## config.mk

```make
export PLATFORM = ihp-sg13g2
export DESIGN_NAME = belt_mp_flat
export DESIGN_NICKNAME = d
export VERILOG_FILES = /design/src/rtl/belt_mp_if.sv /design/src/rtl/belt_mp.sv /design/src/flat_wrapper.sv
export SDC_FILE = /design/constraint.sdc
export NUM_CORES = 1
export LEC_CHECK = 0
export BUFFER_PORTS_ARGS = -buffer_cell sg13g2_buf_2
export CORE_ASPECT_RATIO = 1.2
export CORE_MARGIN = 22
export CORE_UTILIZATION = 30
export CTS_BUF_LIST = sg13g2_buf_16
export DETAILED_ROUTE_END_ITERATION = 12
export PLACE_DENSITY = 0.49
export SYNTH_ARGS = -nofsm -noshare
export SYNTH_HDL_FRONTEND = slang
export SYNTH_SLANG_ARGS = --single-unit
```

## constraint.sdc

```tcl
create_clock -name clk -period 3 [get_ports clk]
set_input_delay 0.45 -clock clk [delete_from_list [all_inputs] [get_ports clk]]
set_output_delay 0.45 -clock clk [all_outputs]
set_load 0.05 [all_outputs]
```

## src/rtl/belt_mp_if.sv

```systemverilog
// -----------------------------------------------------------------------------
// belt_mp_if
//
// Bundle of drop-side and read-side signals for the multi-port belt.
//
//   flush   discard all live entries (this cycle's drops survive)
//   drop    per-lane drop enable, DROPS bits
//   wdata   lane i data at [i*WIDTH +: WIDTH]
//   rpos    port j belt position at [j*PW +: PW], 0 = newest
//   rdata   port j registered read data at [j*WIDTH +: WIDTH]
//   rvalid  port j: requested position held a live entry
//   count   live entries, saturating at DEPTH
//
// Modports:
//   master  retire/fetch side: drives flush/drop/wdata/rpos, sees results
//   slave   the belt itself
// -----------------------------------------------------------------------------
interface belt_mp_if #(
    parameter int WIDTH = 32,
    parameter int DEPTH = 16,
    parameter int DROPS = 2,
    parameter int READS = 2
);
    localparam int PW = $clog2(DEPTH);

    logic                   flush;
    logic [DROPS-1:0]       drop;
    logic [DROPS*WIDTH-1:0] wdata;
    logic [READS*PW-1:0]    rpos;
    logic [READS*WIDTH-1:0] rdata;
    logic [READS-1:0]       rvalid;
    logic [PW:0]            count;

    modport master (
        output flush,
        output drop,
        output wdata,
        output rpos,
        input  rdata,
        input  rvalid,
        input  count
    );

    modport slave (
        input  flush,
        input  drop,
        input  wdata,
        input  rpos,
        output rdata,
        output rvalid,
        output count
    );
endinterface

```

## src/rtl/belt_mp.sv

```systemverilog
// -----------------------------------------------------------------------------
// belt_mp
//
// Multi-port belt: a circular operand store where the newest result sits at
// position 0 and older results age toward position DEPTH-1. Up to DROPS
// results may be dropped per cycle and READS independent ports read the belt
// with one cycle of latency.
//
// Ports:
//   clk   rising-edge clock
//   rst   asynchronous, active-high reset (head, count, rdata, rvalid -> 0)
//   bus   belt_mp_if.slave: flush, drop, wdata, rpos in; rdata, rvalid, count out
//
// Storage model: head points at the next slot to write; the entry at belt
// position p lives at slot (head - 1 - p) mod DEPTH. Storage itself is never
// reset, only the bookkeeping around it.
// -----------------------------------------------------------------------------
module belt_mp #(
    parameter int WIDTH = 32,
    parameter int DEPTH = 16,
    parameter int DROPS = 2,
    parameter int READS = 2
) (
    input  logic      clk,
    input  logic      rst,
    belt_mp_if.slave  bus
);
    localparam int PW = $clog2(DEPTH);

    // count plus one cycle of drops can reach 2*DEPTH, one extra bit covers it
    localparam logic [PW+1:0] DEPTH_SUM = (PW+2)'(DEPTH);

    // -------------------------------------------------------------------------
    // Storage and state
    // -------------------------------------------------------------------------
    logic [WIDTH-1:0] mem [DEPTH];

    logic [PW-1:0]    head_q,   head_d;
    logic [PW:0]      count_q,  count_d;
    logic [WIDTH-1:0] rdata_q  [READS];
    logic [WIDTH-1:0] rdata_d  [READS];
    logic [READS-1:0] rvalid_q, rvalid_d;

    // -------------------------------------------------------------------------
    // Unpack the flat lane / port buses
    // -------------------------------------------------------------------------
    logic [WIDTH-1:0] lane_data [DROPS];
    logic [PW-1:0]    port_pos  [READS];

    for (genvar gi = 0; gi < DROPS; gi++) begin : g_lane_unpack
        assign lane_data[gi] = bus.wdata[gi*WIDTH +: WIDTH];
    end

    for (genvar gi = 0; gi < READS; gi++) begin : g_port_unpack
        assign port_pos[gi] = bus.rpos[gi*PW +: PW];
    end

    // -------------------------------------------------------------------------
    // Drop packing: active lanes take consecutive slots starting at head, in
    // ascending lane order, so the highest active lane ends up newest.
    // -------------------------------------------------------------------------
    logic [PW-1:0] lane_slot [DROPS];
    logic [PW:0]   drop_n;

    always_comb begin
        logic [PW:0] acc;
        acc = '0;
        for (int i = 0; i < DROPS; i++) begin
            // acc < DROPS <= DEPTH here, so the low PW bits are the full offset
            lane_slot[i] = head_q + acc[PW-1:0];
            acc          = acc + {{PW{1'b0}}, bus.drop[i]};
        end
        drop_n = acc;
    end

    // -------------------------------------------------------------------------
    // Next-state: head, count, read ports
    // -------------------------------------------------------------------------
    logic [PW+1:0] count_sum;

    always_comb begin
        // drop_n == DEPTH wraps to a zero advance, which is the correct modulo
        head_d    = head_q + drop_n[PW-1:0];

        count_sum = {1'b0, count_q} + {1'b0, drop_n};
        count_d   = count_q;
        if (bus.flush) begin
            // drops in a flush cycle are newer than the flush and survive
            count_d = drop_n;
        end else if (count_sum > DEPTH_SUM) begin
            // overflow is silent: oldest entries were overwritten
            count_d = (PW+1)'(DEPTH);
        end else begin
            count_d = count_sum[PW:0];
        end

        // Reads use pre-edge head, storage and count; a same-cycle drop is
        // not bypassed. Data is returned even for dead positions.
        for (int j = 0; j < READS; j++) begin
            rdata_d[j]  = mem[head_q - PW'(1) - port_pos[j]];
            rvalid_d[j] = ({1'b0, port_pos[j]} < count_q);
        end
    end

    // -------------------------------------------------------------------------
    // Storage write. No reset on the array; the rst gate only keeps a drop
    // coincident with reset from landing.
    // -------------------------------------------------------------------------
    always_ff @(posedge clk) begin
        if (!rst) begin
            for (int i = 0; i < DROPS; i++) begin
                if (bus.drop[i]) begin
                    mem[lane_slot[i]] <= lane_data[i];
                end
            end
        end
    end

    // -------------------------------------------------------------------------
    // Bookkeeping and read registers
    // -------------------------------------------------------------------------
    always_ff @(posedge clk or posedge rst) begin
        if (rst) begin
            head_q   <= '0;
            count_q  <= '0;
            rvalid_q <= '0;
            for (int j = 0; j < READS; j++) begin
                rdata_q[j] <= '0;
            end
        end else begin
            head_q   <= head_d;
            count_q  <= count_d;
            rvalid_q <= rvalid_d;
            for (int j = 0; j < READS; j++) begin
                rdata_q[j] <= rdata_d[j];
            end
        end
    end

    // -------------------------------------------------------------------------
    // Outputs
    // -------------------------------------------------------------------------
    for (genvar gi = 0; gi < READS; gi++) begin : g_port_pack
        assign bus.rdata[gi*WIDTH +: WIDTH] = rdata_q[gi];
    end

    assign bus.rvalid = rvalid_q;
    assign bus.count  = count_q;

endmodule

```

## src/flat_wrapper.sv

```systemverilog
// flat-port wrapper written by rule: the top's interface ports become plain ports
module belt_mp_flat 
#(
    parameter int WIDTH = 32,
    parameter int DEPTH = 16,
    parameter int DROPS = 2,
    parameter int READS = 2
)
  (clk, rst, bus_flush, bus_drop, bus_wdata, bus_rpos, bus_rdata, bus_rvalid, bus_count);
  belt_mp_if #(.WIDTH(WIDTH), .DEPTH(DEPTH), .DROPS(DROPS), .READS(READS)) bus_i ();
  input  logic clk;
  input  logic rst;
  input wire logic [$bits(bus_i.flush)-1:0] bus_flush;
  input wire logic [$bits(bus_i.drop)-1:0] bus_drop;
  input wire logic [$bits(bus_i.wdata)-1:0] bus_wdata;
  input wire logic [$bits(bus_i.rpos)-1:0] bus_rpos;
  output wire logic [$bits(bus_i.rdata)-1:0] bus_rdata;
  output wire logic [$bits(bus_i.rvalid)-1:0] bus_rvalid;
  output wire logic [$bits(bus_i.count)-1:0] bus_count;
  assign bus_i.flush = bus_flush;
  assign bus_i.drop = bus_drop;
  assign bus_i.wdata = bus_wdata;
  assign bus_i.rpos = bus_rpos;
  assign bus_rdata = bus_i.rdata;
  assign bus_rvalid = bus_i.rvalid;
  assign bus_count = bus_i.count;
  belt_mp #(.WIDTH(WIDTH), .DEPTH(DEPTH), .DROPS(DROPS), .READS(READS)) u_core (.clk(clk), .rst(rst), .bus(bus_i));
endmodule
```

## ihp-sg13g2_excerpts/config.mk

```make
# From ihp-sg13g2/config.mk (excerpt)
# The design's config.mk overrides what is set with ?=.
export DONT_USE_CELLS += \
sg13g2_lgcp_1 \
sg13g2_sighold \
sg13g2_slgcp_1 \
sg13g2_dfrbp_2
export CORE_MARGIN ?= 17.5
export PLACE_DENSITY ?= 0.65
export MIN_ROUTING_LAYER    ?= Metal2
export MAX_ROUTING_LAYER    ?= Metal5
```

## ihp-sg13g2_excerpts/tech.lef

```lef
# From ihp-sg13g2/lef/sg13g2_tech.lef (excerpt)
LAYER Metal1
  TYPE ROUTING ;
  DIRECTION HORIZONTAL ;
  PITCH 0.42 ;
  WIDTH 0.16 ;
END Metal1
LAYER Metal2
  TYPE ROUTING ;
  DIRECTION VERTICAL ;
  PITCH 0.48 ;
  WIDTH 0.20 ;
END Metal2
LAYER Metal3
  TYPE ROUTING ;
  DIRECTION HORIZONTAL ;
  PITCH 0.42 ;
  WIDTH 0.20 ;
END Metal3
LAYER Metal4
  TYPE ROUTING ;
  DIRECTION VERTICAL ;
  PITCH 0.48 ;
  WIDTH 0.20 ;
END Metal4
LAYER Metal5
  TYPE ROUTING ;
  DIRECTION HORIZONTAL ;
  PITCH 0.42 ;
  WIDTH 0.20 ;
END Metal5
# From ihp-sg13g2/lef/sg13g2_stdcell.lef (excerpt)
SITE CoreSite
  CLASS CORE ;
  SIZE 0.48 BY 3.78 ;
END CoreSite
```

## ihp-sg13g2_excerpts/setRC.tcl

```tcl
# From ihp-sg13g2/setRC.tcl (excerpt)
# Resistance in kohm and capacitance in pF, per um of wire. Final timing uses extracted values instead.
set_layer_rc -layer Metal2 -resistance 2.53519E-03 -capacitance 1.69121E-04
set_layer_rc -layer Metal3 -resistance 1.54329E-03 -capacitance 1.82832E-04
set_layer_rc -layer Metal4 -resistance 6.31424E-04 -capacitance 1.66454E-04
set_layer_rc -layer Metal5 -resistance 6.84051E-04 -capacitance 8.57431E-05
set_wire_rc -signal -resistance 2.07259E-03 -capacitance 1.73072E-04
set_wire_rc -clock -resistance 2.48603E-03 -capacitance 1.44812E-04
```

## ihp-sg13g2_excerpts/cells.lib

```liberty
/* Excerpt of the cell library that the flow read, with its values unchanged. It holds, for a
   selection of cell families, the type with the most total area after synthesis. It also covers
   part of the worst setup path after synthesis. Some of that path's arcs have their delay table,
   with only the index points near the path's slews and loads. Other cells, attributes and tables
   are omitted. */
/* ihp-sg13g2/lib/sg13g2_stdcell_typ_1p20V_25C.lib */
library (sg13g2_stdcell_typ_1p20V_25C) {
  delay_model : table_lookup;
  capacitive_load_unit (1,pf);
  leakage_power_unit : "1pW";
  time_unit : "1ns";
  voltage_unit : "1V";
  input_threshold_pct_fall : 50;
  input_threshold_pct_rise : 50;
  nom_temperature : 25;
  nom_voltage : 1.2;
  output_threshold_pct_fall : 50;
  output_threshold_pct_rise : 50;
  slew_lower_threshold_pct_fall : 20;
  slew_lower_threshold_pct_rise : 20;
  slew_upper_threshold_pct_fall : 80;
  slew_upper_threshold_pct_rise : 80;
  operating_conditions (sg13g2_stdcell_typ_1p20V_25C) {
    process : 1;
    temperature : 25;
    voltage : 1.2;
  }
  lu_table_template (TIMING_DELAY_7x7ds1) {
    variable_1 : input_net_transition;
    variable_2 : total_output_net_capacitance;
  }
  cell (sg13g2_a22oi_1) {
    area : 10.8486;
    cell_leakage_power : 138.865;
    pin (Y) {
      direction : "output";
      function : "!((A1*A2)+(B1*B2))";
    }
    pin (A1) {
      direction : "input";
      capacitance : 0.00310361;
    }
    pin (A2) {
      direction : "input";
      capacitance : 0.00309569;
    }
    pin (B1) {
      direction : "input";
      capacitance : 0.00303787;
    }
    pin (B2) {
      direction : "input";
      capacitance : 0.00301539;
    }
  }
  cell (sg13g2_buf_1) {
    area : 7.2576;
    cell_leakage_power : 110.317;
    pin (X) {
      direction : "output";
      function : "A";
      timing () {
        related_pin : "A";
        timing_sense : positive_unate;
        timing_type : combinational;
        cell_rise (TIMING_DELAY_7x7ds1) {
          index_1 ("0.0186, 0.0966");
          index_2 ("0.001, 0.0234");
          values ( \
            "0.0497009, 0.115315", \
            "0.0829743, 0.149228" \
          );
        }
        cell_fall (TIMING_DELAY_7x7ds1) {
          index_1 ("0.0966, 0.174, 0.3294, 0.6408");
          index_2 ("0.001, 0.0234, 0.039");
          values ( \
            "0.0854813, 0.142136, 0.177085", \
            "0.105421, 0.163464, 0.198522", \
            "0.132725, 0.194589, 0.229552", \
            "0.16867, 0.237272, 0.27227" \
          );
        }
      }
    }
    pin (A) {
      direction : "input";
      capacitance : 0.00226339;
    }
  }
  cell (sg13g2_buf_2) {
    area : 9.072;
    pin (X) {
      direction : "output";
      function : "A";
      timing () {
        related_pin : "A";
        timing_sense : positive_unate;
        timing_type : combinational;
        cell_fall (TIMING_DELAY_7x7ds1) {
          index_1 ("0.0186, 0.0966");
          index_2 ("0.001, 0.0468");
          values ( \
            "0.0610477, 0.122568", \
            "0.0973287, 0.160149" \
          );
        }
      }
    }
    pin (A) {
      direction : "input";
      capacitance : 0.00261926;
    }
  }
  cell (sg13g2_buf_8) {
    area : 23.5872;
    pin (X) {
      direction : "output";
      function : "A";
      timing () {
        related_pin : "A";
        timing_sense : positive_unate;
        timing_type : combinational;
        cell_fall (TIMING_DELAY_7x7ds1) {
          index_1 ("0.0186, 0.0966");
          index_2 ("0.001, 0.1872, 0.312");
          values ( \
            "0.0630408, 0.128584, 0.164302", \
            "0.100198, 0.166951, 0.202729" \
          );
        }
      }
    }
    pin (A) {
      direction : "input";
      capacitance : 0.00856578;
    }
  }
  cell (sg13g2_dfrbpq_1) {
    area : 48.9888;
    cell_leakage_power : 510.516;
    pin (Q) {
      direction : "output";
      function : "IQ";
    }
    pin (CLK) {
      direction : "input";
      capacitance : 0.00276968;
    }
    pin (D) {
      direction : "input";
      capacitance : 0.00141962;
    }
    pin (RESET_B) {
      direction : "input";
      capacitance : 0.00508666;
    }
    ff (IQ,IQN) {
      clear : "RESET_B'";
      clocked_on : "CLK";
      next_state : "D";
    }
  }
  cell (sg13g2_inv_1) {
    area : 5.4432;
    pin (Y) {
      direction : "output";
      function : "!(A)";
      timing () {
        related_pin : "A";
        timing_sense : negative_unate;
        timing_type : combinational;
        cell_rise (TIMING_DELAY_7x7ds1) {
          index_1 ("0.0186, 0.0966");
          index_2 ("0.108, 0.18, 0.3");
          values ( \
            "0.318905, 0.518173, 0.849492", \
            "0.363448, 0.563548, 0.894211" \
          );
        }
      }
    }
    pin (A) {
      direction : "input";
      capacitance : 0.00286745;
    }
  }
  cell (sg13g2_nand2_1) {
    area : 7.2576;
    cell_leakage_power : 81.2456;
    pin (Y) {
      direction : "output";
      function : "!(A*B)";
    }
    pin (A) {
      direction : "input";
      capacitance : 0.00288593;
    }
    pin (B) {
      direction : "input";
      capacitance : 0.00297812;
    }
  }
  cell (sg13g2_nand4_1) {
    area : 10.8864;
    pin (Y) {
      direction : "output";
      function : "!(A*B*C*D)";
      timing () {
        related_pin : "C";
        timing_sense : negative_unate;
        timing_type : combinational;
        cell_fall (TIMING_DELAY_7x7ds1) {
          index_1 ("0.6408, 1.263, 2.5074");
          index_2 ("0.001, 0.0234, 0.039");
          values ( \
            "0.184844, 0.43981, 0.57861", \
            "0.231357, 0.56474, 0.728882", \
            "0.305536, 0.750595, 0.96008" \
          );
        }
      }
    }
    pin (A) {
      direction : "input";
      capacitance : 0.00287103;
    }
    pin (B) {
      direction : "input";
      capacitance : 0.00301034;
    }
    pin (C) {
      direction : "input";
      capacitance : 0.00302907;
    }
    pin (D) {
      direction : "input";
      capacitance : 0.00299934;
    }
  }
  cell (sg13g2_nor2_1) {
    area : 7.2576;
    pin (Y) {
      direction : "output";
      function : "!(A+B)";
      timing () {
        related_pin : "B";
        timing_sense : negative_unate;
        timing_type : combinational;
        cell_fall (TIMING_DELAY_7x7ds1) {
          index_1 ("0.0186, 0.0966, 0.174");
          index_2 ("0.001, 0.0234, 0.039");
          values ( \
            "0.0219387, 0.0737406, 0.108211", \
            "0.0431965, 0.119781, 0.157191", \
            "0.0545436, 0.154157, 0.198188" \
          );
        }
      }
    }
    pin (A) {
      direction : "input";
      capacitance : 0.00304068;
    }
    pin (B) {
      direction : "input";
      capacitance : 0.00291906;
    }
  }
  cell (sg13g2_nor3_1) {
    area : 9.072;
    cell_leakage_power : 95.0841;
    pin (Y) {
      direction : "output";
      function : "!(A+B+C)";
    }
    pin (A) {
      direction : "input";
      capacitance : 0.00301098;
    }
    pin (B) {
      direction : "input";
      capacitance : 0.00302226;
    }
    pin (C) {
      direction : "input";
      capacitance : 0.00289876;
    }
  }
}
```

# After elaboration in Yosys (flattened, before gate mapping)

Memories as Yosys holds them, arrays and structs flattened. A register that Yosys moved wholly into a read port is not among the register bits.
Index checks and enable logic that the tools add are counted.

Magnitude comparators: 3
Muxes and demuxes: 8
Add/sub/neg operators: 7

Operators with widths:

| kind                | count |
|---|---|
| $lt 4x5->1          | 2 |
| $mux 5              | 2 |
| $sub 4x4->4         | 2 |
| $add 5x5->6         | 1 |
| $gt 6x5->1 const B  | 1 |
| $mux 1              | 6 |
| $add 4x1->4         | 1 |
| $add 4x4->4         | 1 |
| $sub 4x1->4 const B | 1 |
| $add 1x1->2         | 1 |

Bits in writable memories: 512
Bits of input ports: 77
Memories: 1
Register bits after elaboration: 11
Logic and storage cells: 22

Memory list:

| memory     | depth | width | rd ports | clocked after memory_dff | write ports | line          | text |
|---|---|---|---|---|---|---|---|
| u_core.mem | 16    | 32    | 2        | 2                        | 2           | belt_mp.sv:36 | `logic [WIDTH-1:0] mem [DEPTH];` |

# Logic depth before layout (Yosys ltp)

Word-level depth: 5
Mapped depth: 12
Gate-level depth less buffers: 6

# Least setup slack after synthesis

OpenSTA, ideal clock, no wires.

Path kind: input to register
Start: in rst
End: mem u_core.mem[1][10]
Cell stages on the path: 11
Setup slack: 0.397 ns
Arrival: 2.481 ns
Path buffers: 5
Cells stage by stage: buf_2 inv_1 nand4_1 buf_1 nor2_1 buf_1 nor2_1 buf_4 buf_8 nand2_1 nand2_1

RTL lines:

| element         | line               | text |
|---|---|---|
| start, declared | flat_wrapper.sv:12 | `input logic rst;` |
| end, declared   | belt_mp.sv:36      |  |

# Use of the excerpt's cells after synthesis

Cells by type:

| cell type        | count | total area (um2) |
|---|---|---|
| dfrbpq_1         | 587   | 28,756.4 |
| nand2_1          | 2,118 | 15,371.6 |
| a22oi_1          | 517   | 5,608.7 |
| buf_1            | 388   | 2,815.9 |
| buf_2            | 246   | 2,231.7 |
| buf_8            | 90    | 2,122.8 |
| nor3_1           | 197   | 1,787.2 |
| nand4_1          | 129   | 1,404.3 |
| nor2_1           | 108   | 783.8 |
| inv_1            | 45    | 244.9 |
| other types (25) | 1,159 | 12,742.5 |
| total            | 5,584 | 73,870.1 |

# Worst setup path after synthesis, arc by arc

OpenSTA, ideal clock, no wires.

Path kind: input to register
Input arrival: 0.4500 ns

Arcs:

| cell type | pins   | edges        | input transition (ns) | load (pF) | cell delay (ns) |
|---|---|---|---|---|---|
| buf_2     | A to X | fall to fall | 0.0000                | 0.0107    | 0.0654 |
| inv_1     | A to Y | fall to rise | 0.0293                | 0.3885    | 1.0999 |
| nand4_1   | C to Y | rise to fall | 1.5670                | 0.0022    | 0.2693 |
| buf_1     | A to X | fall to fall | 0.2203                | 0.0116    | 0.1416 |
| nor2_1    | B to Y | fall to rise | 0.0508                | 0.0023    | 0.0528 |
| buf_1     | A to X | rise to rise | 0.0443                | 0.0173    | 0.1086 |
| nor2_1    | B to Y | rise to fall | 0.0800                | 0.0036    | 0.0468 |
| buf_4     | A to X | fall to fall | 0.0305                | 0.0310    | 0.0890 |
| buf_8     | A to X | fall to fall | 0.0385                | 0.0286    | 0.0823 |
| nand2_1   | B to Y | fall to rise | 0.0269                | 0.0031    | 0.0354 |
| nand2_1   | B to Y | rise to fall | 0.0276                | 0.0014    | 0.0397 |

Arrival: 2.4808 ns
Data required time: 2.8782 ns
Setup slack: 0.3974 ns

==> flow_summary.yaml <==
clock_tree:
  clk_pin_slew_ns: 0.03
  clk_latency_ns: 0.37
  hold_buffers: 0
  cts_tree: "done"
  clock-root-buffer: "buf_16"
  post_cts.repair.setup_buffers: 0
  cts.htree.levels: 4
  ctsResizeCount: 0
  cts_buffers: 91
  cts_sinks: 587
  clockBufferDepth: 3
synth:
  yosys.cell_types.count: 35
  synth_comb_area_leader: "simple AND/OR/NAND/NOR gates"
  synth_area_leaders: "dfrbpq_1, nand2_1, nand3_1, a22oi_1, buf_1"
  synth_compound_area_frac: 0.0996
  synth_warnings: 1
  synth_top_flop_cell: "dfrbpq_1"
  synthCells: 5584
  synth_area_leader_cell: "dfrbpq_1"
  synth.avg_cell_area_um2: 13.2
  synth_seq_cells: 587
  seq_area_frac_synth: 0.389
  synth_xor_area_frac: 0.00491
  synth_top_area_share: 0.389
  muxShareOfSynthArea: 0.0162
  syn_area_um2: 73900
  yosys.area_share.simple: 0.361
setup_path:
  slowest_delay_ns: 0.85
  r2r_cells: 8
  critPathKind: "reg -> reg"
  worstPathArrival_ns: 2.91
  r2r-start: "u_core.head_q[1]"
  crit_chain: "buf_1, nand3_1, mux2_1, nor2_1, nor2_1, buf_1, nand2_1, nand2_1"
  cp-startpoint: "u_core.head_q[1]"
  rrSetupSlack_ns: 0.33
  cp.required_ns: 3.24
  path_buf_inv: 2
  slowest_stage: "nor2_1"
  startpoint_type: "flip-flop"
  r2r_end: "u_core.mem[9][6]"
  crit_end: "u_core.mem[9][6]"
  cp-end-kind: "flip-flop"
  crit_path_max_fanout: 8
  path_depth: 8
  path_delay_family: "simple AND/OR/NAND/NOR gates"
outcome:
  status: "complete, but fails checks"
  violations: "fanout limit"
finish:
  fin_area_um2: 80500
  final_common_cell: "nand2_1"
  area_growth_pct: 9.01
  fin_cells: 6324
  drive_above_1_share: 0.0581
  fill_cells: 16500
  final_nets: 6389
  final_cell_mix: "nand2_1, buf_1, nand3_1, dfrbpq_1, a22oi_1"
sta:
  fmax_mhz: 375
  slew_headroom: 0.568
  finalMaxSlewViolations: 0
  finalHoldViolations: 0
  drv_fanout: 3
  fin_crit_ns: 2.67
  fin_crit_sh: 0.890
  fin_tns_setup_ns: 0
  fin_skew_ns: 0.0136
  worst_slew_pin_slew_ns: 1.08
  rsz0062_at_grt: "no"
  finalSetupViolCount: 0
floorplanning:
  rows: 143
  die_area_um2: 292000
  start_util: 0.302
  die_y_um: 588
  core_um2: 245000
  ios: 148
  num_tap_cells: 0
  fp.dieW_um: 497
placement:
  dpl_cell_area_um2: 76100
  dp_hpwl_um: 187000
  gp_congestion: 0.526
  port_buffers: 147
  dp_cells: 6219
power:
  seqPwrFrac: 0.416
  clockPowerShare: 0.169
  power_frac_comb: 0.415
  swShare: 0.381
  peakVddDrop_v: 0.0294
  switching_power_mw: 16.7
  p_int_mw: 27.2
  cellLeakagePower_nw: 10500
  power.density_nw_per_um2: 544
routing:
  vias_per_cell: 6.58
  wl_um: 240000
  metal3_length_um: 110000
  wl_per_cell_um: 37.9
  vias: 41600
  wl_metal2_um: 115000
  remaining_drc_errors: 0
  metal4_length_um: 13500
  drtIter0Drc: 3266
  dr.pass1.iters: 7
  ant_nets: 0
grt:
  grt_pass1_vias: 39700
  grt_pass1_wl_um: 337000
  grt_overflow: 0
  antenna_found_initial: 5
  track_usage: 0.103
  grt_max_degree: 17
flow_run:
  drv_cap: 0
worst_hold_path:
  hold_path.class: "in -> reg"
  worstHoldPathCells: 2
[cells in the mapped netlist, drive strengths merged (9+ instances only)]
library cell,n
nor2,109
or4,64
nand2,2118
o21ai,174
nor3,206
dfrbpq,587
nor2b,9
mux2,66
nand4,129
nand2b,11
nand3,648
xnor2,18
a22oi,517
inv,46
buf,845
[area by class of cell]
cell class | instances | area, µm² | area share
inverters | 46 | 252 | 0.00313
flip-flops and latches | 587 | 28800 | 0.357
diodes | 7 | 38.1 | 0.000473
multi-input cells | 4105 | 35600 | 0.442
tie cells | 512 | 3720 | 0.0461
clock buffers | 98 | 4450 | 0.0552
repair buffers | 969 | 7730 | 0.0960
[per-layer routing]
layer / part of all wire / vias to the layer above / GRT usage
Metal1: - / 20100 / -
Metal2: 0.48 / 19800 / 0.245
Metal3: 0.46 / 1674 / 0.172
Metal4: 0.056 / 41 / 0.00388
Metal5: 0.0016 / - / 0.000115
[power by group through the flow]
stage	sequential (mW)	clock [mW]	combinational [mW]
floorplan	17.4	0	14.0
CTS	18.2	7.45	18.2
detailed placement	18.3	0	18.1
global placement	18.3	0	17.9
global route	18.6	7.75	20.2
finish	18.2	7.42	18.2
[flip-flops by register name (all words and copies together), names as in the netlist]
| register | flops |
|---|---|
| u_core.mem | 512 |
| u_core.head_q | 4 |
| u_core.bus.rdata | 64 |
| u_core.bus.count | 5 |
| u_core.bus.rvalid | 2 |
[stage by stage]
step	setup slack (ns)	power, mW	hold slack (ns)	utilization
global route	0.264	46.5	0.133	0.329
CTS	0.405	43.8	0.131	0.329
finish	0.331	43.9	0.238	0.329
floorplan	0.397	31.4	0.276	-
detailed placement	0.256	36.4	0.292	0.311
global placement	0.267	36.2	0.287	0.311
[worst min path at each step]
stage	from	end	slack [ns]
floorplan	u_core.mem[11][0]	u_core.mem[11][0]	0.28
global placement	u_core.mem[1][24]	u_core.mem[1][24]	0.29
detailed placement	u_core.mem[13][16]	u_core.mem[13][16]	0.29
CTS	bus_flush	u_core.bus.count[3]	0.13
global route	bus_flush	u_core.bus.count[3]	0.13
finish	bus_flush	u_core.bus.count[3]	0.24
[kinds of logic (layout without fill, tap and decap cells)]
logic type	count (synthesis)	in the layout
AO/OA/AOI/OAI	706	706
XOR/XNOR	25	25
buffers and inverters	891	1113
flip-flops	587	587
multiplexers	66	66
other	1	519
AND/OR/NAND/NOR	3308	3308
Power figures use the tool's default switching activity.
